## src/rtl/search_stall_unit_pkg.sv

```systemverilog
// Shared definitions for the search/stall unit: modes, ALU ops, opcodes, FSM states.
package search_stall_unit_pkg;

    // Requested stall modes; the first two start a bracket search.
    typedef enum logic [2:0] {
        SEARCH_FWD = 3'd0,
        SEARCH_BWD = 3'd1,
        WRITE_PC   = 3'd2,
        READ_PC    = 3'd3,
        WRITE_POP  = 3'd4
    } STALL_STATE;

    // Direction of the last nesting counter update.
    typedef enum logic {
        ALU_INC = 1'b0,
        ALU_DEC = 1'b1
    } ALU_OP;

    // Fetched opcodes; CBF opens a bracket, CBB closes one.
    typedef enum logic [2:0] {
        OP_NOP   = 3'd0,
        OP_PLUS  = 3'd1,
        OP_MINUS = 3'd2,
        OP_LEFT  = 3'd3,
        OP_RIGHT = 3'd4,
        OP_OUT   = 3'd5,
        CBF      = 3'd6,
        CBB      = 3'd7
    } op_code;

    // Sequencer states.
    typedef enum logic [1:0] {
        IDLE   = 2'd0,
        SEARCH = 2'd1,
        WAIT   = 2'd2,
        ERROR  = 2'd3
    } fsm_state_t;

    // True for the two modes that run a bracket search.
    function automatic logic is_search_mode(input STALL_STATE mode);
        return (mode == SEARCH_FWD) || (mode == SEARCH_BWD);
    endfunction

endpackage

```

## src/rtl/search_stall_unit_counter.sv

```systemverilog
// Bracket nesting counter: synchronous load to 1, saturating increment,
// decrement that stops at zero, plus decode flags for the sequencer.
module nest_counter
    import search_stall_unit_pkg::*;
#(
    parameter int NEST_W = 8
) (
    input  logic              clk,
    input  logic              rst_n,
    input  logic              load,
    input  logic              inc,
    input  logic              dec,
    output logic [NEST_W-1:0] count,
    output logic              at_max,
    output logic              at_one
);

    logic [NEST_W-1:0] count_r;

    assign count  = count_r;
    assign at_max = (count_r == {NEST_W{1'b1}});
    assign at_one = (count_r == {{(NEST_W-1){1'b0}}, 1'b1});

    // Counter register: load has priority, increment never wraps past all-ones.
    always_ff @(posedge clk or negedge rst_n) begin
        if (!rst_n) begin
            count_r <= {NEST_W{1'b0}};
        end else if (load) begin
            count_r <= {{(NEST_W-1){1'b0}}, 1'b1};
        end else if (inc && !at_max) begin
            count_r <= count_r + {{(NEST_W-1){1'b0}}, 1'b1};
        end else if (dec && (count_r != {NEST_W{1'b0}})) begin
            count_r <= count_r - {{(NEST_W-1){1'b0}}, 1'b1};
        end else begin
            count_r <= count_r;
        end
    end

endmodule

```

## src/rtl/search_stall_unit.sv

```systemverilog
// Pipeline stall sequencer: holds the pipeline during bracket searches
// (tracking nesting depth) or for a fixed number of cycles.
module search_stall_unit
    import search_stall_unit_pkg::*;
#(
    parameter int NEST_W      = 8,
    parameter int WAIT_CYCLES = 1
) (
    input  logic              clk,
    input  logic              rst_n,
    input  logic              enter,
    input  STALL_STATE        starting,
    input  op_code            instruction,
    input  logic              instr_valid,
    output logic              stalling,
    output logic              done,
    output logic [NEST_W-1:0] nest_depth,
    output logic              overflow,
    output ALU_OP             alu_op
);

    // Wait counter starts at WAIT_CYCLES; done is raised in the cycle it reads 1.
    localparam logic [3:0] WAIT_LOAD = 4'(WAIT_CYCLES);

    fsm_state_t  state_r;
    logic        search_bwd_r;
    logic [3:0]  wait_cnt_r;
    logic        stalling_r;
    logic        done_r;
    logic        overflow_r;
    ALU_OP       alu_op_r;

    logic        up_s;
    logic        down_s;
    logic        cnt_load_s;
    logic        cnt_inc_s;
    logic        cnt_dec_s;
    logic        at_max_s;
    logic        at_one_s;

    assign stalling = stalling_r;
    assign done     = done_r;
    assign overflow = overflow_r;
    assign alu_op   = alu_op_r;

    // Map the fetched opcode to deeper/shallower nesting for the latched direction.
    always_comb begin
        up_s   = 1'b0;
        down_s = 1'b0;
        if (instr_valid) begin
            if (search_bwd_r) begin
                up_s   = (instruction == CBB);
                down_s = (instruction == CBF);
            end else begin
                up_s   = (instruction == CBF);
                down_s = (instruction == CBB);
            end
        end else begin
            up_s   = 1'b0;
            down_s = 1'b0;
        end
    end

    // Counter control derived from the current state.
    always_comb begin
        cnt_load_s = 1'b0;
        cnt_inc_s  = 1'b0;
        cnt_dec_s  = 1'b0;
        case (state_r)
            IDLE: begin
                cnt_load_s = enter && is_search_mode(starting);
            end
            SEARCH: begin
                if (!done_r) begin
                    cnt_inc_s = up_s && !at_max_s;
                    cnt_dec_s = down_s;
                end else begin
                    cnt_inc_s = 1'b0;
                    cnt_dec_s = 1'b0;
                end
            end
            default: begin
                cnt_load_s = 1'b0;
            end
        endcase
    end

    nest_counter #(
        .NEST_W (NEST_W)
    ) u_nest_counter (
        .clk    (clk),
        .rst_n  (rst_n),
        .load   (cnt_load_s),
        .inc    (cnt_inc_s),
        .dec    (cnt_dec_s),
        .count  (nest_depth),
        .at_max (at_max_s),
        .at_one (at_one_s)
    );

    // Sequencer FSM with registered stall/done/overflow/alu outputs.
    always_ff @(posedge clk or negedge rst_n) begin
        if (!rst_n) begin
            state_r      <= IDLE;
            search_bwd_r <= 1'b0;
            wait_cnt_r   <= 4'd0;
            stalling_r   <= 1'b0;
            done_r       <= 1'b0;
            overflow_r   <= 1'b0;
            alu_op_r     <= ALU_INC;
        end else begin
            case (state_r)
                IDLE: begin
                    alu_op_r <= ALU_INC;
                    if (enter) begin
                        stalling_r <= 1'b1;
                        if (is_search_mode(starting)) begin
                            state_r      <= SEARCH;
                            search_bwd_r <= (starting == SEARCH_BWD);
                            done_r       <= 1'b0;
                        end else begin
                            state_r    <= WAIT;
                            wait_cnt_r <= WAIT_LOAD;
                            done_r     <= (WAIT_LOAD == 4'd1);
                        end
                    end else begin
                        stalling_r <= 1'b0;
                        done_r     <= 1'b0;
                    end
                end
                SEARCH: begin
                    if (done_r) begin
                        // Completion cycle is over: release the pipeline.
                        state_r    <= IDLE;
                        stalling_r <= 1'b0;
                        done_r     <= 1'b0;
                        alu_op_r   <= ALU_INC;
                    end else if (up_s) begin
                        alu_op_r <= ALU_INC;
                        if (at_max_s) begin
                            overflow_r <= 1'b1;
                            state_r    <= ERROR;
                        end else begin
                            overflow_r <= overflow_r;
                        end
                    end else if (down_s) begin
                        alu_op_r <= ALU_DEC;
                        done_r   <= at_one_s;
                    end else begin
                        alu_op_r <= alu_op_r;
                    end
                end
                WAIT: begin
                    if (wait_cnt_r != 4'd0) begin
                        wait_cnt_r <= wait_cnt_r - 4'd1;
                    end else begin
                        wait_cnt_r <= 4'd0;
                    end
                    if (done_r) begin
                        state_r    <= IDLE;
                        stalling_r <= 1'b0;
                        done_r     <= 1'b0;
                    end else begin
                        done_r <= (wait_cnt_r == 4'd2);
                    end
                end
                ERROR: begin
                    // Locked until reset.
                    stalling_r <= 1'b1;
                    done_r     <= 1'b0;
                    overflow_r <= 1'b1;
                end
                default: begin
                    state_r    <= IDLE;
                    stalling_r <= 1'b0;
                    done_r     <= 1'b0;
                end
            endcase
        end
    end

endmodule

```

## config.mk

```make
export PLATFORM = ihp-sg13g2
export DESIGN_NAME = search_stall_unit
export DESIGN_NICKNAME = d
export VERILOG_FILES = /design/src/rtl/search_stall_unit_pkg.sv /design/src/rtl/search_stall_unit_counter.sv /design/src/rtl/search_stall_unit.sv
export SDC_FILE = /design/constraint.sdc
export NUM_CORES = 1
export LEC_CHECK = 0
export ABC_AREA = 1
export BUFFER_PORTS_ARGS = -buffer_cell sg13g2_buf_4
export CORE_AREA = 20 20 83 86
export CTS_BUF_LIST = sg13g2_buf_2 sg13g2_buf_4 sg13g2_buf_8
export DETAILED_ROUTE_END_ITERATION = 12
export DIE_AREA = 0 0 103 106
export PLACE_DENSITY_LB_ADDON = 0.1
export SYNTH_ARGS = -nofsm -noshare
export SYNTH_HDL_FRONTEND = slang
export SYNTH_SLANG_ARGS = --single-unit
```

## constraint.sdc

```tcl
create_clock -name clk -period 3.5 [get_ports clk]
set_input_delay 0.35 -clock clk [delete_from_list [all_inputs] [get_ports clk]]
set_output_delay 0.35 -clock clk [all_outputs]
set_load 0.05 [all_outputs]
```

## ihp-sg13g2_excerpts/config.mk

```make
# Excerpt of ihp-sg13g2/config.mk
# A value set with ?= is a default, which the design's own settings replace.
export DONT_USE_CELLS += \
sg13g2_lgcp_1 \
sg13g2_sighold \
sg13g2_slgcp_1 \
sg13g2_dfrbp_2
export IO_PLACER_V ?= Metal2
export IO_PLACER_H ?= Metal3
export MIN_ROUTING_LAYER    ?= Metal2
export MAX_ROUTING_LAYER    ?= Metal5
```

## ihp-sg13g2_excerpts/tech.lef

```lef
# Excerpt of ihp-sg13g2/lef/sg13g2_tech.lef
LAYER Metal1
  TYPE ROUTING ;
  DIRECTION HORIZONTAL ;
  PITCH 0.42 ;
  WIDTH 0.16 ;
END Metal1
LAYER Metal2
  TYPE ROUTING ;
  DIRECTION VERTICAL ;
  PITCH 0.48 ;
  WIDTH 0.20 ;
END Metal2
LAYER Metal3
  TYPE ROUTING ;
  DIRECTION HORIZONTAL ;
  PITCH 0.42 ;
  WIDTH 0.20 ;
END Metal3
LAYER Metal4
  TYPE ROUTING ;
  DIRECTION VERTICAL ;
  PITCH 0.48 ;
  WIDTH 0.20 ;
END Metal4
LAYER Metal5
  TYPE ROUTING ;
  DIRECTION HORIZONTAL ;
  PITCH 0.42 ;
  WIDTH 0.20 ;
END Metal5
# Excerpt of ihp-sg13g2/lef/sg13g2_stdcell.lef
SITE CoreSite
  CLASS CORE ;
  SIZE 0.48 BY 3.78 ;
END CoreSite
```

## ihp-sg13g2_excerpts/setRC.tcl

```tcl
# Excerpt of ihp-sg13g2/setRC.tcl
# Resistance in kohm and capacitance in pF, per um of wire. Final timing uses extracted values instead.
set_layer_rc -layer Metal2 -resistance 2.53519E-03 -capacitance 1.69121E-04
set_layer_rc -layer Metal3 -resistance 1.54329E-03 -capacitance 1.82832E-04
set_layer_rc -layer Metal4 -resistance 6.31424E-04 -capacitance 1.66454E-04
set_layer_rc -layer Metal5 -resistance 6.84051E-04 -capacitance 8.57431E-05
set_wire_rc -signal -resistance 2.07259E-03 -capacitance 1.73072E-04
set_wire_rc -clock -resistance 2.48603E-03 -capacitance 1.44812E-04
```

## ihp-sg13g2_excerpts/cells.lib

```liberty
/* Parts of the Liberty data used for synthesis and timing (excerpt, values as in the source).
   Cells: for some kinds of gate, the type with the most total area after synthesis of the first
   run. It also covers part of the worst setup path after layout of the first run. Delay tables are
   given for some arcs of that path, cut to the rows and columns near its slews and loads. Other
   cells, attributes and tables are omitted. */
/* ihp-sg13g2/lib/sg13g2_stdcell_typ_1p20V_25C.lib */
library (sg13g2_stdcell_typ_1p20V_25C) {
  delay_model : table_lookup;
  capacitive_load_unit (1,pf);
  leakage_power_unit : "1pW";
  time_unit : "1ns";
  voltage_unit : "1V";
  nom_temperature : 25;
  nom_voltage : 1.2;
  operating_conditions (sg13g2_stdcell_typ_1p20V_25C) {
    process : 1;
    temperature : 25;
    voltage : 1.2;
  }
  lu_table_template (TIMING_DELAY_7x7ds1) {
    variable_1 : input_net_transition;
    variable_2 : total_output_net_capacitance;
  }
  cell (sg13g2_buf_1) {
    area : 7.2576;
    pin (X) {
      direction : "output";
      function : "A";
      timing () {
        related_pin : "A";
        timing_sense : positive_unate;
        timing_type : combinational;
        cell_rise (TIMING_DELAY_7x7ds1) {
          index_1 ("0.0186, 0.0966");
          index_2 ("0.0234, 0.039, 0.0648");
          values ( \
            "0.115315, 0.158891, 0.230819", \
            "0.149228, 0.192875, 0.26469" \
          );
        }
      }
    }
    pin (A) {
      direction : "input";
      capacitance : 0.00226339;
    }
  }
  cell (sg13g2_dfrbpq_1) {
    area : 48.9888;
    cell_leakage_power : 510.516;
    pin (Q) {
      direction : "output";
      function : "IQ";
      timing () {
        related_pin : "CLK";
        timing_sense : non_unate;
        timing_type : rising_edge;
        cell_rise (TIMING_DELAY_7x7ds1) {
          index_1 ("0.0186, 0.0966, 0.174");
          index_2 ("0.0234, 0.039, 0.0648");
          values ( \
            "0.221556, 0.264872, 0.336742", \
            "0.259702, 0.303134, 0.374646", \
            "0.28525, 0.328671, 0.400172" \
          );
        }
      }
    }
    pin (CLK) {
      direction : "input";
      capacitance : 0.00276968;
    }
    pin (D) {
      direction : "input";
      capacitance : 0.00141962;
    }
    pin (RESET_B) {
      direction : "input";
      capacitance : 0.00508666;
    }
    ff (IQ,IQN) {
      clear : "RESET_B'";
      clocked_on : "CLK";
      next_state : "D";
    }
  }
  cell (sg13g2_inv_1) {
    area : 5.4432;
    cell_leakage_power : 63.0032;
    pin (Y) {
      direction : "output";
      function : "!(A)";
    }
    pin (A) {
      direction : "input";
      capacitance : 0.00286745;
    }
  }
  cell (sg13g2_inv_4) {
    area : 10.8864;
    pin (Y) {
      direction : "output";
      function : "!(A)";
      timing () {
        related_pin : "A";
        timing_sense : negative_unate;
        timing_type : combinational;
        cell_rise (TIMING_DELAY_7x7ds1) {
          index_1 ("0.0966, 0.174");
          index_2 ("0.001, 0.0936, 0.156");
          values ( \
            "0.031066, 0.126824, 0.17191", \
            "0.0379709, 0.16034, 0.210845" \
          );
        }
      }
    }
    pin (A) {
      direction : "input";
      capacitance : 0.0112211;
    }
  }
  cell (sg13g2_nand2_1) {
    area : 7.2576;
    cell_leakage_power : 81.2456;
    pin (Y) {
      direction : "output";
      function : "!(A*B)";
      timing () {
        related_pin : "A";
        timing_sense : negative_unate;
        timing_type : combinational;
        cell_fall (TIMING_DELAY_7x7ds1) {
          index_1 ("0.0966, 0.174, 0.3294");
          index_2 ("0.001, 0.0234, 0.039");
          values ( \
            "0.0529312, 0.165599, 0.230177", \
            "0.0657727, 0.201198, 0.27019", \
            "0.083334, 0.257155, 0.338092" \
          );
        }
      }
    }
    pin (A) {
      direction : "input";
      capacitance : 0.00288593;
    }
    pin (B) {
      direction : "input";
      capacitance : 0.00297812;
    }
  }
  cell (sg13g2_nor2_1) {
    area : 7.2576;
    cell_leakage_power : 82.9235;
    pin (Y) {
      direction : "output";
      function : "!(A+B)";
    }
    pin (A) {
      direction : "input";
      capacitance : 0.00304068;
    }
    pin (B) {
      direction : "input";
      capacitance : 0.00291906;
    }
  }
  cell (sg13g2_nor2_2) {
    area : 10.8864;
    pin (Y) {
      direction : "output";
      function : "!(A+B)";
      timing () {
        related_pin : "B";
        timing_sense : negative_unate;
        timing_type : combinational;
        cell_rise (TIMING_DELAY_7x7ds1) {
          index_1 ("0.0186, 0.0966, 0.174");
          index_2 ("0.001, 0.0234, 0.039");
          values ( \
            "0.0310609, 0.0993172, 0.144975", \
            "0.0515849, 0.133242, 0.179925", \
            "0.062146, 0.161613, 0.212425" \
          );
        }
      }
    }
    pin (A) {
      direction : "input";
      capacitance : 0.00580332;
    }
    pin (B) {
      direction : "input";
      capacitance : 0.00560432;
    }
  }
  cell (sg13g2_o21ai_1) {
    area : 9.072;
    cell_leakage_power : 126.64;
    pin (Y) {
      direction : "output";
      function : "!((A1+A2)*B1)";
    }
    pin (A1) {
      direction : "input";
      capacitance : 0.00337155;
    }
    pin (A2) {
      direction : "input";
      capacitance : 0.0033406;
    }
    pin (B1) {
      direction : "input";
      capacitance : 0.00320963;
    }
  }
}
```

Cells and area after synthesis of the first run, for the excerpt's cell types
{"cell": "dfrbpq_1", "count": 19, "area_um2": 930.8}
{"cell": "nand2_1", "count": 41, "area_um2": 297.6}
{"cell": "o21ai_1", "count": 15, "area_um2": 136.1}
{"cell": "nor2_1", "count": 16, "area_um2": 116.1}
{"cell": "inv_1", "count": 21, "area_um2": 114.3}
{"cell": "nor2_2", "count": 4, "area_um2": 43.5}
{"cell": "inv_4", "count": 1, "area_um2": 10.9}
{"cell": "other types (14)", "count": 53, "area_um2": 529.7}
{"cell": "total", "count": 170, "area_um2": 2179.0}

Cell delays on the worst setup path of the routed design of the first run
Loads are pin plus wire capacitance. Wire resistance can move a delay away from a plain table lookup.
{"block": "layout_path_start", "path_kind": "register -> register", "launch_clk_at_ns": 0.1918}
{"cell": "dfrbpq_1", "arc": "CLK to Q", "edges": "rise to rise", "input_wire_delay_ns": 0.0000, "input_transition_ns": 0.0540, "fanout": 7, "output_load_pF": 0.0296, "cell_delay_ns": 0.2558}
{"cell": "nand3_1", "arc": "A to Y", "edges": "rise to fall", "input_wire_delay_ns": 0.0004, "input_transition_ns": 0.1256, "fanout": 2, "output_load_pF": 0.0112, "cell_delay_ns": 0.1457}
{"cell": "nor2_2", "arc": "B to Y", "edges": "fall to rise", "input_wire_delay_ns": 0.0001, "input_transition_ns": 0.1248, "fanout": 3, "output_load_pF": 0.0165, "cell_delay_ns": 0.1162}
{"cell": "nand2_2", "arc": "A to Y", "edges": "rise to fall", "input_wire_delay_ns": 0.0002, "input_transition_ns": 0.0986, "fanout": 1, "output_load_pF": 0.0062, "cell_delay_ns": 0.0627}
{"cell": "nor2_2", "arc": "B to Y", "edges": "fall to rise", "input_wire_delay_ns": 0.0000, "input_transition_ns": 0.0443, "fanout": 4, "output_load_pF": 0.0194, "cell_delay_ns": 0.0973}
{"cell": "nand3_1", "arc": "A to Y", "edges": "rise to fall", "input_wire_delay_ns": 0.0003, "input_transition_ns": 0.0975, "fanout": 3, "output_load_pF": 0.0160, "cell_delay_ns": 0.1685}
{"cell": "nand3_1", "arc": "A to Y", "edges": "fall to rise", "input_wire_delay_ns": 0.0002, "input_transition_ns": 0.1598, "fanout": 2, "output_load_pF": 0.0073, "cell_delay_ns": 0.0872}
{"cell": "buf_1", "arc": "A to X", "edges": "rise to rise", "input_wire_delay_ns": 0.0001, "input_transition_ns": 0.0673, "fanout": 8, "output_load_pF": 0.0387, "cell_delay_ns": 0.1790}
{"cell": "nand2_2", "arc": "A to Y", "edges": "rise to fall", "input_wire_delay_ns": 0.0007, "input_transition_ns": 0.1631, "fanout": 3, "output_load_pF": 0.0220, "cell_delay_ns": 0.1238}
{"cell": "inv_4", "arc": "A to Y", "edges": "fall to rise", "input_wire_delay_ns": 0.0001, "input_transition_ns": 0.0978, "fanout": 3, "output_load_pF": 0.0184, "cell_delay_ns": 0.0492}
{"cell": "nor2_2", "arc": "B to Y", "edges": "rise to fall", "input_wire_delay_ns": 0.0002, "input_transition_ns": 0.0384, "fanout": 4, "output_load_pF": 0.0214, "cell_delay_ns": 0.0546}
{"cell": "o21ai_1", "arc": "B1 to Y", "edges": "fall to rise", "input_wire_delay_ns": 0.0002, "input_transition_ns": 0.0610, "fanout": 1, "output_load_pF": 0.0063, "cell_delay_ns": 0.0599}
{"cell": "nand2_1", "arc": "A to Y", "edges": "rise to fall", "input_wire_delay_ns": 0.0001, "input_transition_ns": 0.0981, "fanout": 1, "output_load_pF": 0.0018, "cell_delay_ns": 0.0571}
{"block": "layout_capture", "arrival_time_ns": 1.6512, "t_required_ns": 3.5870, "slack_ns": 1.9358}

==> impl_metrics.prom, run 1 <==
# TYPE chip_impl_metric gauge
chip_impl_metric{name="tap_cells",unit=""} 0
chip_impl_info{name="clock_root_buffer",value="buf_2"} 1
chip_impl_info{name="start_kind",value="flip-flop"} 1
chip_impl_metric{name="io_buffer_count",unit=""} 21
chip_impl_metric{name="timing.final.crit_period",unit="ps"} 1560
chip_impl_info{name="grt_setup_unrepaired",value="false"} 1
chip_impl_metric{name="die_height",unit="um"} 106
chip_impl_metric{name="detail_route.drc_violations",unit=""} 0
chip_impl_metric{name="postRouteAntennaNets",unit=""} 0
chip_impl_metric{name="cts_inserted_buffers",unit=""} 5
chip_impl_info{name="path_class",value="flip-flop to flip-flop"} 1
chip_impl_metric{name="syn_nets",unit=""} 180
chip_impl_info{name="ys_top_cells_by_area",value="dfrbpq_1 43%, nand2_1 14%, nand3_1 6.7%, o21ai_1 6.2%, nor2_1 5.3%"} 1
chip_impl_metric{name="top_level_ports",unit=""} 22
chip_impl_metric{name="dp_hpwl",unit="um"} 3320
chip_impl_metric{name="post_layout_nonfiller_instances",unit=""} 199
chip_impl_metric{name="setup_viol_count_final",unit=""} 0
chip_impl_metric{name="wl_per_cell",unit="um"} 20.7
chip_impl_metric{name="grt_max_degree",unit=""} 9
chip_impl_metric{name="clk_pin_slew_worst_paths",unit="ps"} 60
chip_impl_metric{name="power.static_leakage",unit="uW"} 0.0932
chip_impl_metric{name="setup_total_negative_slack",unit="ps"} 0
chip_impl_metric{name="cp_num_buf_inv",unit=""} 2
chip_impl_metric{name="worstPathRequired",unit="ps"} 3590
chip_impl_metric{name="cts-hold-fix-buffers",unit=""} 0
chip_impl_metric{name="maxClockFrequency",unit="GHz"} 0.639
chip_impl_info{name="worstHoldPathType",value="flip-flop to flip-flop"} 1
chip_impl_metric{name="avgViaCountPerCell",unit=""} 5.90
chip_impl_metric{name="cts.path.max_buffers",unit=""} 2
chip_impl_info{name="setup.worst_path.start",value="u_nest_counter.count[0]$_DFFE_PN0P_"} 1
chip_impl_metric{name="max_fanout_violation_count",unit=""} 0
chip_impl_metric{name="final.period_utilization",unit="%"} 44.7
chip_impl_metric{name="power.clock.fraction",unit="%"} 8.5
chip_impl_metric{name="mappedNetlistArea",unit="sq mm"} 0.00218
chip_impl_metric{name="floorplan.initialDensity",unit="%"} 57.7
chip_impl_metric{name="crit_fanout",unit=""} 8
chip_impl_metric{name="fillCellCount",unit=""} 194
chip_impl_metric{name="netSwitchingFraction",unit="%"} 37.6
chip_impl_info{name="setup.worst_path.end_class",value="flip-flop"} 1
chip_impl_metric{name="critPathArrivalTime",unit="ps"} 1650
chip_impl_metric{name="total_grt_overflow",unit=""} 0
chip_impl_info{name="status",value="finished, final reports clean"} 1
chip_impl_info{name="dominantRegCellSynth",value="dfrbpq_1"} 1
chip_impl_metric{name="max-cap-violations",unit=""} 0
chip_impl_metric{name="synth.avg_cell_area",unit="sq um"} 12.8
chip_impl_metric{name="cts_setup_buffers",unit=""} 0
chip_impl_metric{name="rows",unit=""} 16
chip_impl_info{name="cts_tree",value="built"} 1
chip_impl_metric{name="critPathMaxStageDelay",unit="ps"} 260
chip_impl_metric{name="post_synthesis_instance_total",unit=""} 170
chip_impl_metric{name="seq_power_share",unit="%"} 50.5
chip_impl_metric{name="antenna_cells_inserted",unit=""} 0
chip_impl_metric{name="timing.final.max_slew_violations",unit=""} 0
chip_impl_metric{name="dieArea",unit="sq mm"} 0.0109
chip_impl_info{name="crit_path_top_delay_cell",value="dfrbpq_1"} 1
chip_impl_metric{name="ff2ff_path_depth",unit=""} 12
chip_impl_metric{name="detail_route.first_pass.iterations",unit=""} 4
chip_impl_metric{name="fin_skew",unit="ps"} 7.99
chip_impl_metric{name="core_region_area",unit="sq mm"} 0.00377
chip_impl_metric{name="post_route_cells_drive_above_1_share",unit="%"} 18.1
chip_impl_metric{name="synthesis_to_finish_area_growth",unit="%"} 16.2
chip_impl_metric{name="grt_pass1_wl",unit="um"} 6770
chip_impl_info{name="kind_of_cell_adding_the_most_delay_to_the_critical_path",value="simple AND/OR/NAND/NOR gates"} 1
chip_impl_metric{name="yosys_register_bits",unit=""} 19
chip_impl_info{name="endpoint",value="u_nest_counter.count[7]$_DFFE_PN0P_"} 1
chip_impl_metric{name="max_ir_drop_vdd",unit="V"} 0.00805
chip_impl_metric{name="finalNetCount",unit=""} 210
chip_impl_metric{name="yosysSeqAreaShare",unit="%"} 42.7
chip_impl_metric{name="post-place-cells",unit=""} 193
chip_impl_metric{name="detailroute.via_count",unit=""} 1175
chip_impl_metric{name="via_count_of_the_first_global_routing_pass",unit=""} 1115
chip_impl_metric{name="power_switching",unit="uW"} 346
chip_impl_metric{name="timing.final.hold_violations",unit=""} 0
chip_impl_info{name="rr_endpoint",value="u_nest_counter.count[7]$_DFFE_PN0P_"} 1
chip_impl_metric{name="die_width",unit="um"} 103
chip_impl_metric{name="latest_clock_arrival_within_the_worst_skew_pair",unit="ps"} 200
chip_impl_info{name="crit_chain",value="nand3_1 > nor2_2 > nand2_2 > nor2_2 > nand3_1 > nand3_1 > buf_1 > nand2_2 > inv_4 > nor2_2 > o21ai_1 > nand2_1"} 1
chip_impl_metric{name="synth-warning-count",unit=""} 1
chip_impl_metric{name="htree_num_levels",unit=""} 2
chip_impl_metric{name="internal-power",unit="uW"} 575
chip_impl_metric{name="routabilityCongestion",unit=""} 0.514
chip_impl_metric{name="clock-sinks",unit=""} 19
chip_impl_metric{name="detail_route.iter0.violations",unit=""} 99
chip_impl_metric{name="finalWirelength",unit="um"} 4120
chip_impl_info{name="r2r-start",value="u_nest_counter.count[0]$_DFFE_PN0P_"} 1
chip_impl_metric{name="synth_top_area_share",unit="%"} 42.7
chip_impl_metric{name="grt_util_all_layers",unit="%"} 5.67
chip_impl_metric{name="synthDistinctLibCells",unit=""} 21
chip_impl_metric{name="holdPathStages",unit=""} 2
chip_impl_metric{name="max_slew_margin",unit="%"} 90.0
chip_impl_metric{name="reg2reg_slack",unit="ps"} 1940
chip_impl_info{name="yosys.area.top_type",value="dfrbpq_1"} 1
chip_impl_metric{name="comb_power_share",unit="%"} 41.0
chip_impl_metric{name="critical_path_depth",unit=""} 12
chip_impl_metric{name="tightest_slew",unit="ps"} 252
chip_impl_metric{name="antenna_violations_before_repair",unit=""} 0
chip_impl_metric{name="post_cts.resized_instances",unit=""} 0
chip_impl_metric{name="power.density_cell_area",unit="mW/mm^2"} 364
## registers in the layout, summed over array words and instances, names as in the netlist
name	count
alu_op	1
done	1
wait_cnt_r	4
state_r	2
stalling	1
u_nest_counter.count	8
overflow	1
search_bwd_r	1
## cell usage after synthesis, drive strengths merged (2+ instances only)
master / instances
nor4: 2
nand2: 43
nor2: 20
a22oi: 2
nand3: 16
a21oi: 11
inv: 23
o21ai: 15
nor2b: 8
dfrbpq: 19
nand2b: 4
nor3: 3
## tightest hold or removal path, cell delays in order (launching register included)
cell and delay [ps]:
dfrbpq_1 190, a21oi_1 50, o21ai_1 40
## logic make-up (layout without fill, tap and decap cells)
family,Yosys count,in the layout,synth area share (%)
buffers and inverters,24,53,7.16
XOR/XNOR,1,1,0.666
AO/OA/AOI/OAI,28,28,11.8
multiplexers,1,1,0.833
AND/OR/NAND/NOR,97,97,36.8
flip-flops,19,19,42.7
## area by class of cell
class,instances,area [sq um],area share (%)
Multi-Input combinational cell,127,1090,43.1
Timing Repair Buffer,24,327,12.9
Clock buffer,5,45.4,1.79
Clock inverter,1,5.44,0.215
Sequential cell,19,931,36.7
Inverter,23,132,5.23
## per-stage QoR
step | power [uW] | hold WS, ps | utilization, % | area (sq um) | worst slack, ps
after floorplan | 725 | 270 | - | 2180 | 2130
after global placement | 841 | 285 | 65.8 | 2480 | 1960
after detailed placement | 849 | 297 | 65.8 | 2480 | 1930
after CTS | 926 | 312 | 67.1 | 2530 | 1950
after global routing | 980 | 311 | 67.1 | 2530 | 1750
final | 922 | 311 | 67.1 | 2530 | 1940
## per-layer routing
layer,wire length [um],up-vias,global-route usage (%)
Metal2,2240,521,15.5
Metal5,0,-,0
Metal3,1770,31,8.26
Metal4,107,0,0
Metal1,-,623,-
## power by group through the flow
stage | clock network, uW | logic [uW] | registers (uW)
2_1_floorplan | 0 | 192 | 534
3_3_place_gp | 0 | 374 | 467
3_5_place_dp | 0 | 380 | 469
4_1_cts | 81.0 | 380 | 465
5_1_grt | 89.1 | 418 | 473
6_report | 78.3 | 378 | 465
## cell usage in the layout (no fill, tap or decap)
cell	instances
nand2b_1	4
inv_4	1
buf_1	3
buf_2	5
nand2_1	41
nor3_1	3
a22oi_1	2
nand3_1	16
dfrbpq_1	19
xnor2_1	1
inv_2	1
a21oi_1	11
nand3b_1	1
buf_4	21
inv_1	22
nor2b_1	6
nor2_2	4
nor2_1	16
nor2b_2	2
o21ai_1	15
nand2_2	2
mux2_1	1
nor4_1	2
## worst min path at each step
stage / from / end / slack [ps]
floorplan: wait_cnt_r[3]$_DFFE_PN0P_ / wait_cnt_r[3]$_DFFE_PN0P_ / 270
detailed placement: wait_cnt_r[3]$_DFFE_PN0P_ / wait_cnt_r[3]$_DFFE_PN0P_ / 300
finish: overflow$_DFFE_PN0P_ / overflow$_DFFE_PN0P_ / 310
global route: rst_n / u_nest_counter.count[3]$_DFFE_PN0P_ / 310
global placement: wait_cnt_r[3]$_DFFE_PN0P_ / wait_cnt_r[3]$_DFFE_PN0P_ / 280
CTS: wait_cnt_r[3]$_DFFE_PN0P_ / wait_cnt_r[3]$_DFFE_PN0P_ / 310
Note: power is estimated with default switching activity, not from simulation.
==> run 2: changes to the inputs <==
--- a/config.mk
+++ b/config.mk
@@ -5,7 +5,7 @@
 export SDC_FILE = /design/constraint.sdc
 export NUM_CORES = 1
 export LEC_CHECK = 0
-export ABC_AREA = 1
+export ABC_AREA = 0
 export BUFFER_PORTS_ARGS = -buffer_cell sg13g2_buf_4
 export CORE_AREA = 20 20 83 86
 export CTS_BUF_LIST = sg13g2_buf_2 sg13g2_buf_4 sg13g2_buf_8
==> constraint.sdc (replaced) <==
create_clock -name clk -period 1.53 [get_ports clk]
set_input_delay 0.153 -clock clk [delete_from_list [all_inputs] [get_ports clk]]
set_output_delay 0.153 -clock clk [all_outputs]
set_load 0.05 [all_outputs]
==> impl_metrics.prom, run 2 <==
# TYPE chip_impl_metric gauge
chip_impl_metric{name="max_ir_drop_vdd",unit="V"} 0.0111
chip_impl_metric{name="via_count_of_the_first_global_routing_pass",unit=""} 1208
chip_impl_info{name="most-common-layout-cells",value="21 x buf_4, 19 x dfrbpq_1, 13 x nand3_1"} 1
chip_impl_metric{name="power.static_leakage",unit="uW"} 0.0871
chip_impl_metric{name="pre_cts_slack",unit="ps"} 174
chip_impl_metric{name="io_buffer_count",unit=""} 21
chip_impl_metric{name="max-cap-violations",unit=""} 0
chip_impl_info{name="layout_commonest_cell",value="buf_4"} 1
chip_impl_metric{name="finalNetCount",unit=""} 191
chip_impl_info{name="yosys-top-cells-count",value="19 x dfrbpq_1, 13 x nand3_1, 12 x nor2_1"} 1
chip_impl_metric{name="core_region_area",unit="sq mm"} 0.00377
chip_impl_metric{name="setup_viol_count_final",unit=""} 0
chip_impl_metric{name="clock-sinks",unit=""} 19
chip_impl_metric{name="max_slew_margin",unit="%"} 87.3
chip_impl_metric{name="rows",unit=""} 16
chip_impl_metric{name="routabilityCongestion",unit=""} 0.492
chip_impl_info{name="setup.worst_path.start",value="u_nest_counter.count[2]$_DFFE_PN0P_"} 1
chip_impl_metric{name="die_height",unit="um"} 106
chip_impl_metric{name="wl_per_cell",unit="um"} 24.6
chip_impl_info{name="synth_most_common_cell",value="dfrbpq_1"} 1
chip_impl_metric{name="timing.final.max_slew_violations",unit=""} 0
chip_impl_info{name="ys_top_cells_by_area",value="dfrbpq_1 42%, nand3_1 5.3%, nor3_1 4.5%, nor2_1 3.9%, a21oi_1 3.7%"} 1
chip_impl_metric{name="post_layout_worst_setup_margin",unit="ps"} 186
chip_impl_metric{name="cts_inserted_buffers",unit=""} 5
chip_impl_metric{name="grt_max_degree",unit=""} 9
chip_impl_metric{name="synth_top_area_share",unit="%"} 41.9
chip_impl_metric{name="total_grt_overflow",unit=""} 0
chip_impl_metric{name="setup_total_negative_slack",unit="ps"} 0
chip_impl_metric{name="tightest_slew",unit="ps"} 317
chip_impl_metric{name="synthDistinctLibCells",unit=""} 28
chip_impl_metric{name="syn_nets",unit=""} 159
chip_impl_metric{name="fillCellCount",unit=""} 194
chip_impl_metric{name="power.density_cell_area",unit="mW/mm^2"} 805
chip_impl_info{name="setup.worst_path.end_class",value="flip-flop"} 1
chip_impl_info{name="worstHoldPathType",value="input pin to asynchronous set/reset pin"} 1
chip_impl_metric{name="synth-warning-count",unit=""} 1
chip_impl_metric{name="synthesis_to_finish_area_growth",unit="%"} 16.3
chip_impl_metric{name="worstPathRequired",unit="ps"} 1600
chip_impl_metric{name="clk_pin_slew_worst_paths",unit="ps"} 70
chip_impl_info{name="r2r-start",value="u_nest_counter.count[2]$_DFFE_PN0P_"} 1
chip_impl_metric{name="antenna_violations_before_repair",unit=""} 0
chip_impl_metric{name="finalWirelength",unit="um"} 4420
chip_impl_metric{name="maxClockFrequency",unit="GHz"} 0.744
chip_impl_metric{name="post_synthesis_instance_total",unit=""} 149
chip_impl_metric{name="grt_pass1_wl",unit="um"} 7310
chip_impl_metric{name="crit_fanout",unit=""} 7
chip_impl_metric{name="post_route_cells_drive_above_1_share",unit="%"} 16.7
chip_impl_metric{name="avgViaCountPerCell",unit=""} 6.71
chip_impl_info{name="yosys.area.top_type",value="dfrbpq_1"} 1
chip_impl_metric{name="cts_setup_buffers",unit=""} 0
chip_impl_info{name="kind_of_cell_adding_the_most_delay_to_the_critical_path",value="simple AND/OR/NAND/NOR gates"} 1
chip_impl_info{name="crit_chain",value="and4_1 > nand4_1 > nor4_2 > a21oi_1 > o21ai_1"} 1
chip_impl_metric{name="ff_latch_area",unit="sq um"} 931
chip_impl_metric{name="htree_num_levels",unit=""} 2
chip_impl_info{name="start_kind",value="flip-flop"} 1
chip_impl_metric{name="critPathMaxStageDelay",unit="ps"} 310
chip_impl_info{name="dominantRegCellSynth",value="dfrbpq_1"} 1
chip_impl_metric{name="fin_skew",unit="ps"} 8.56
chip_impl_metric{name="cts.path.max_buffers",unit=""} 2
chip_impl_metric{name="final.period_utilization",unit="%"} 87.8
chip_impl_metric{name="dieArea",unit="sq mm"} 0.0109
chip_impl_metric{name="post_cts.resized_instances",unit=""} 0
chip_impl_metric{name="detail_route.drc_violations",unit=""} 0
chip_impl_info{name="status",value="finished, final reports clean"} 1
chip_impl_metric{name="combined_area_of_the_multi_input_logic_cells",unit="sq mm"} 0.00118
chip_impl_metric{name="synth.avg_cell_area",unit="sq um"} 14.9
chip_impl_metric{name="tap_cells",unit=""} 0
chip_impl_metric{name="detail_route.iter0.violations",unit=""} 51
chip_impl_metric{name="die_width",unit="um"} 103
chip_impl_metric{name="postRouteAntennaNets",unit=""} 0
chip_impl_metric{name="grt_util_all_layers",unit="%"} 6.13
chip_impl_metric{name="yosysSeqAreaShare",unit="%"} 41.9
chip_impl_info{name="crit_path_top_delay_cell",value="nand4_1"} 1
chip_impl_info{name="clock_root_buffer",value="buf_2"} 1
chip_impl_metric{name="detailroute.via_count",unit=""} 1208
chip_impl_metric{name="largest_register_ffs",unit=""} 8
chip_impl_metric{name="timing.final.crit_period",unit="ps"} 1340
chip_impl_metric{name="cp_num_buf_inv",unit=""} 0
chip_impl_metric{name="top_level_ports",unit=""} 22
chip_impl_metric{name="detail_route.first_pass.iterations",unit=""} 4
chip_impl_metric{name="timing.final.hold_violations",unit=""} 0
chip_impl_metric{name="mappedNetlistArea",unit="sq mm"} 0.00222
chip_impl_metric{name="critPathArrivalTime",unit="ps"} 1410
chip_impl_metric{name="yosys_register_bits",unit=""} 19
chip_impl_metric{name="antenna_cells_inserted",unit=""} 0
chip_impl_metric{name="max_fanout_violation_count",unit=""} 0
chip_impl_info{name="grt_setup_unrepaired",value="false"} 1
chip_impl_info{name="path_class",value="flip-flop to flip-flop"} 1
chip_impl_metric{name="latest_clock_arrival_within_the_worst_skew_pair",unit="ps"} 200
chip_impl_metric{name="cts-hold-fix-buffers",unit=""} 0
chip_impl_metric{name="dp_hpwl",unit="um"} 3520
chip_impl_metric{name="floorplan.initialDensity",unit="%"} 58.8
chip_impl_info{name="cts_tree",value="built"} 1
-- run 2: changes by cell type in the layout (fill, tap and decap cells not counted), moves of 5 or more --
cell / before / now
nand4_1: 0 / 6
nor3_1: 3 / 11
and2_1: 0 / 6
o21ai_1: 15 / 8
inv_1: 22 / 11
buf_1: 3 / 8
nand2_1: 41 / 11
-- run 2: worst paths after layout --
check	to	slack (ps)	depth (start not counted)
max in group asynchronous	wait_cnt_r[1]$_DFFE_PN0P_	1080	2
max	state_r[1]$_DFFE_PN0P_	190	5
min in group clk	search_bwd_r$_DFFE_PN0P_	150	2
min	u_nest_counter.count[0]$_DFFE_PN0P_	130	1
min reg2reg	overflow$_DFFE_PN0P_	290	1
max reg2reg	state_r[1]$_DFFE_PN0P_	190	5
-- run 2: metrics by stage --
step / hold slack, ps / total power (uW) / cells / area [sq um] / utilization, %
finish: 134 / 2080 / 180 / 2580 / 68.4
global placement: 275 / 1880 / 174 / 2520 / 66.7
detailed placement: 282 / 1900 / 174 / 2520 / 66.7
global route: 106 / 2190 / 180 / 2580 / 68.4
CTS: 131 / 2080 / 180 / 2570 / 68.1
floorplan: 250 / 1650 / 149 / 2220 / -
-- run 2: power by group --
group / internal (uW) / switching (uW) / total [uW]
Clock: 67.0 / 114 / 181
Sequential: 894 / 121 / 1010
Combinational: 325 / 557 / 882
Total: 1290 / 792 / 2080
-- run 2: routing by layer --
metal	vias to the layer above	part of all wire [%]	wire length, um	global-route usage (%)
Metal1	612	-	-	-
Metal2	553	49	2190	15.7
Metal3	43	47	2060	9.71
Metal4	0	3.9	174	0
Metal5	-	0	0	0
-- run 2: final cells by class --
type,count,area share [%]
Inverter,10,2.11
Clock buffer,5,1.76
Timing Repair Buffer,29,14.1
Multi-Input combinational cell,116,45.8
Clock inverter,1,0.211
Sequential cell,19,36.1
-- run 2: logic make-up after synthesis --
group	share of synthesized area, %
DFF	41.9
AOI/OAI and AO/OA	11.0
buffers and inverters	5.32
xor gates and xnor gates	2.62
muxes	1.64
and+or+nand+nor	37.5
==> run 3: changes to the inputs <==
--- a/config.mk
+++ b/config.mk
@@ -7,10 +7,10 @@
 export LEC_CHECK = 0
 export ABC_AREA = 0
 export BUFFER_PORTS_ARGS = -buffer_cell sg13g2_buf_4
-export CORE_AREA = 20 20 83 86
+export CORE_MARGIN = 20
+export CORE_UTILIZATION = 50
 export CTS_BUF_LIST = sg13g2_buf_2 sg13g2_buf_4 sg13g2_buf_8
 export DETAILED_ROUTE_END_ITERATION = 12
-export DIE_AREA = 0 0 103 106
 export PLACE_DENSITY_LB_ADDON = 0.1
 export SYNTH_ARGS = -nofsm -noshare
 export SYNTH_HDL_FRONTEND = slang
==> impl_metrics.prom, run 3 (same netlist as run 2, synthesis figures left out) <==
# TYPE chip_impl_metric gauge
chip_impl_info{name="rr_endpoint",value="state_r[1]$_DFFE_PN0P_"} 1
chip_impl_metric{name="total_grt_overflow",unit=""} 0
chip_impl_metric{name="max_slew_margin",unit="%"} 86.3
chip_impl_info{name="setup.worst_path.end_class",value="flip-flop"} 1
chip_impl_metric{name="postRouteAntennaNets",unit=""} 0
chip_impl_metric{name="finalNetCount",unit=""} 191
chip_impl_metric{name="worstPathRequired",unit="ps"} 1590
chip_impl_metric{name="max_ir_drop_vdd",unit="V"} 0.00397
chip_impl_metric{name="synthesis_to_finish_area_growth",unit="%"} 15.8
chip_impl_metric{name="detail_route.iter0.violations",unit=""} 36
chip_impl_metric{name="power.static_leakage",unit="uW"} 0.102
chip_impl_metric{name="fin_skew",unit="ps"} 11.8
chip_impl_metric{name="critPathMaxStageDelay",unit="ps"} 270
chip_impl_metric{name="avgViaCountPerCell",unit=""} 6.32
chip_impl_metric{name="pre_cts_slack",unit="ps"} 272
chip_impl_metric{name="post_cts.resized_instances",unit=""} 0
chip_impl_metric{name="post_route_cells_drive_above_1_share",unit="%"} 16.1
chip_impl_metric{name="final.period_utilization",unit="%"} 85.2
chip_impl_metric{name="finalWirelength",unit="um"} 4220
chip_impl_info{name="r2r-start",value="u_nest_counter.count[2]$_DFFE_PN0P_"} 1
chip_impl_metric{name="timing.final.crit_period",unit="ps"} 1300
chip_impl_metric{name="die_height",unit="um"} 107
chip_impl_info{name="clock_root_buffer",value="buf_2"} 1
chip_impl_metric{name="critPathArrivalTime",unit="ps"} 1370
chip_impl_metric{name="antenna_cells_inserted",unit=""} 0
chip_impl_metric{name="grt_util_all_layers",unit="%"} 5.51
chip_impl_metric{name="die_width",unit="um"} 107
chip_impl_metric{name="netSwitchingFraction",unit="%"} 37.6
chip_impl_metric{name="comb_power_share",unit="%"} 41.9
chip_impl_metric{name="detail_route.first_pass.iterations",unit=""} 4
chip_impl_metric{name="timing.final.hold_violations",unit=""} 0
chip_impl_metric{name="route.metal4.wl",unit="um"} 123
chip_impl_metric{name="latest_clock_arrival_within_the_worst_skew_pair",unit="ps"} 190
chip_impl_metric{name="cts_inserted_buffers",unit=""} 5
chip_impl_info{name="path_class",value="flip-flop to flip-flop"} 1
chip_impl_info{name="cts_tree",value="built"} 1
chip_impl_metric{name="largest_register_ffs",unit=""} 8
chip_impl_info{name="grt_setup_unrepaired",value="false"} 1
chip_impl_metric{name="ff2ff_path_depth",unit=""} 5
chip_impl_metric{name="dp_hpwl",unit="um"} 3420
chip_impl_metric{name="top_level_ports",unit=""} 22
chip_impl_metric{name="cts.path.max_buffers",unit=""} 2
chip_impl_info{name="status",value="finished, final reports clean"} 1
chip_impl_metric{name="power_switching",unit="uW"} 776
chip_impl_info{name="crit_path_top_delay_cell",value="dfrbpq_1"} 1
chip_impl_metric{name="seq_power_share",unit="%"} 49.6
chip_impl_metric{name="cts-hold-fix-buffers",unit=""} 0
chip_impl_metric{name="crit_fanout",unit=""} 7
chip_impl_metric{name="floorplan.initialDensity",unit="%"} 55.4
chip_impl_metric{name="power.density_cell_area",unit="mW/mm^2"} 802
chip_impl_metric{name="clk_pin_slew_worst_paths",unit="ps"} 70
chip_impl_metric{name="rows",unit=""} 16
chip_impl_metric{name="detailroute.via_count",unit=""} 1138
chip_impl_metric{name="max-cap-violations",unit=""} 0
chip_impl_metric{name="timing.final.max_slew_violations",unit=""} 0
chip_impl_metric{name="amount_of_wire_on_metal3_after_detailed_routing",unit="um"} 2010
chip_impl_info{name="layout_commonest_cell",value="buf_4"} 1
chip_impl_metric{name="routabilityCongestion",unit=""} 0.491
chip_impl_metric{name="tightest_slew",unit="ps"} 345
chip_impl_metric{name="tap_cells",unit=""} 0
chip_impl_info{name="most-common-layout-cells",value="21 x buf_4, 19 x dfrbpq_1, 13 x nand3_1"} 1
chip_impl_info{name="kind_of_cell_adding_the_most_delay_to_the_critical_path",value="simple AND/OR/NAND/NOR gates"} 1
chip_impl_info{name="worstHoldPathType",value="input pin to asynchronous set/reset pin"} 1
chip_impl_metric{name="cp_num_buf_inv",unit=""} 0
chip_impl_metric{name="power.clock.fraction",unit="%"} 8.5
chip_impl_metric{name="cts_setup_buffers",unit=""} 0
chip_impl_metric{name="grt_max_degree",unit=""} 9
chip_impl_metric{name="max_fanout_violation_count",unit=""} 0
chip_impl_metric{name="via_count_of_the_first_global_routing_pass",unit=""} 1121
chip_impl_metric{name="dieArea",unit="sq mm"} 0.0114
chip_impl_metric{name="fillCellCount",unit=""} 219
chip_impl_metric{name="grt_pass1_wl",unit="um"} 6670
chip_impl_metric{name="setup_viol_count_final",unit=""} 0
chip_impl_metric{name="internal-power",unit="uW"} 1290
chip_impl_metric{name="wl_per_cell",unit="um"} 23.4
chip_impl_metric{name="setup_total_negative_slack",unit="ps"} 0
chip_impl_info{name="crit_chain",value="and4_1 > nand4_1 > nor4_1 > a21oi_1 > o21ai_1"} 1
chip_impl_metric{name="reg2reg_slack",unit="ps"} 230
chip_impl_metric{name="clock-sinks",unit=""} 19
chip_impl_metric{name="detail_route.wirelength.metal2",unit="um"} 2090
chip_impl_metric{name="post_layout_worst_setup_margin",unit="ps"} 226
chip_impl_metric{name="antenna_violations_before_repair",unit=""} 0
chip_impl_info{name="start_kind",value="flip-flop"} 1
chip_impl_metric{name="io_buffer_count",unit=""} 21
chip_impl_metric{name="maxClockFrequency",unit="GHz"} 0.767
chip_impl_metric{name="core_region_area",unit="sq mm"} 0.00401
chip_impl_metric{name="htree_num_levels",unit=""} 2
chip_impl_metric{name="detail_route.drc_violations",unit=""} 0
-- run 3: changes by cell type in the layout (fill, tap and decap cells not counted) --
cell    before  now
nor4_2       3    2
nor4_1       2    3
-- run 3: area by class of cell --
cell class                 instances  area (sq um)  share of cell area (%)
sequential                        19           931                    36.2
clock inverter                     1          5.44                   0.212
inverter                          10          54.4                    2.12
multi-input combinational        116          1170                    45.6
clock buffer                       5          45.4                    1.77
timing repair buffer              29           363                    14.1
-- run 3: how the worst max path moves through the flow --
stage	start	to	slack [ps]	cells after the start
6_report	u_nest_counter.count[2]$_DFFE_PN0P_	state_r[1]$_DFFE_PN0P_	230	5
5_1_grt	u_nest_counter.count[2]$_DFFE_PN0P_	state_r[1]$_DFFE_PN0P_	170	5
4_1_cts	u_nest_counter.count[2]$_DFFE_PN0P_	state_r[1]$_DFFE_PN0P_	240	5
3_5_place_dp	u_nest_counter.count[2]$_DFFE_PN0P_	state_r[1]$_DFFE_PN0P_	270	5
3_3_place_gp	instr_valid	u_nest_counter.count[5]$_DFFE_PN0P_	310	6
2_1_floorplan	u_nest_counter.count[0]$_DFFE_PN0P_	state_r[1]$_DFFE_PN0P_	240	6
-- run 3: metrics by stage --
stage	instances	utilization [%]	area (sq um)	hold slack, ps	power (uW)
floorplan	149	-	2220	250	1650
global placement	174	62.9	2520	275	1880
detailed placement	174	62.9	2520	278	1900
CTS	180	64.1	2570	149	2070
global route	180	64.1	2570	133	2170
finish	180	64.1	2570	153	2060
-- run 3: power by group through the flow --
stage / registers [uW] / clock network [uW] / logic, uW
after floorplan: 1190 / 0 / 451
after global placement: 1020 / 0 / 858
after detailed placement: 1030 / 0 / 867
after CTS: 1020 / 179 / 869
after global routing: 1030 / 199 / 939
final: 1020 / 176 / 863
-- run 3: per-layer routing --
layer / track usage (%) / vias to the layer above / share of wire (%)
Metal1: - / 613 / -
Metal3: 9.18 / 31 / 48
Metal4: 0 / 0 / 2.9
Metal2: 13.4 / 494 / 49
Metal5: 0 / - / 0
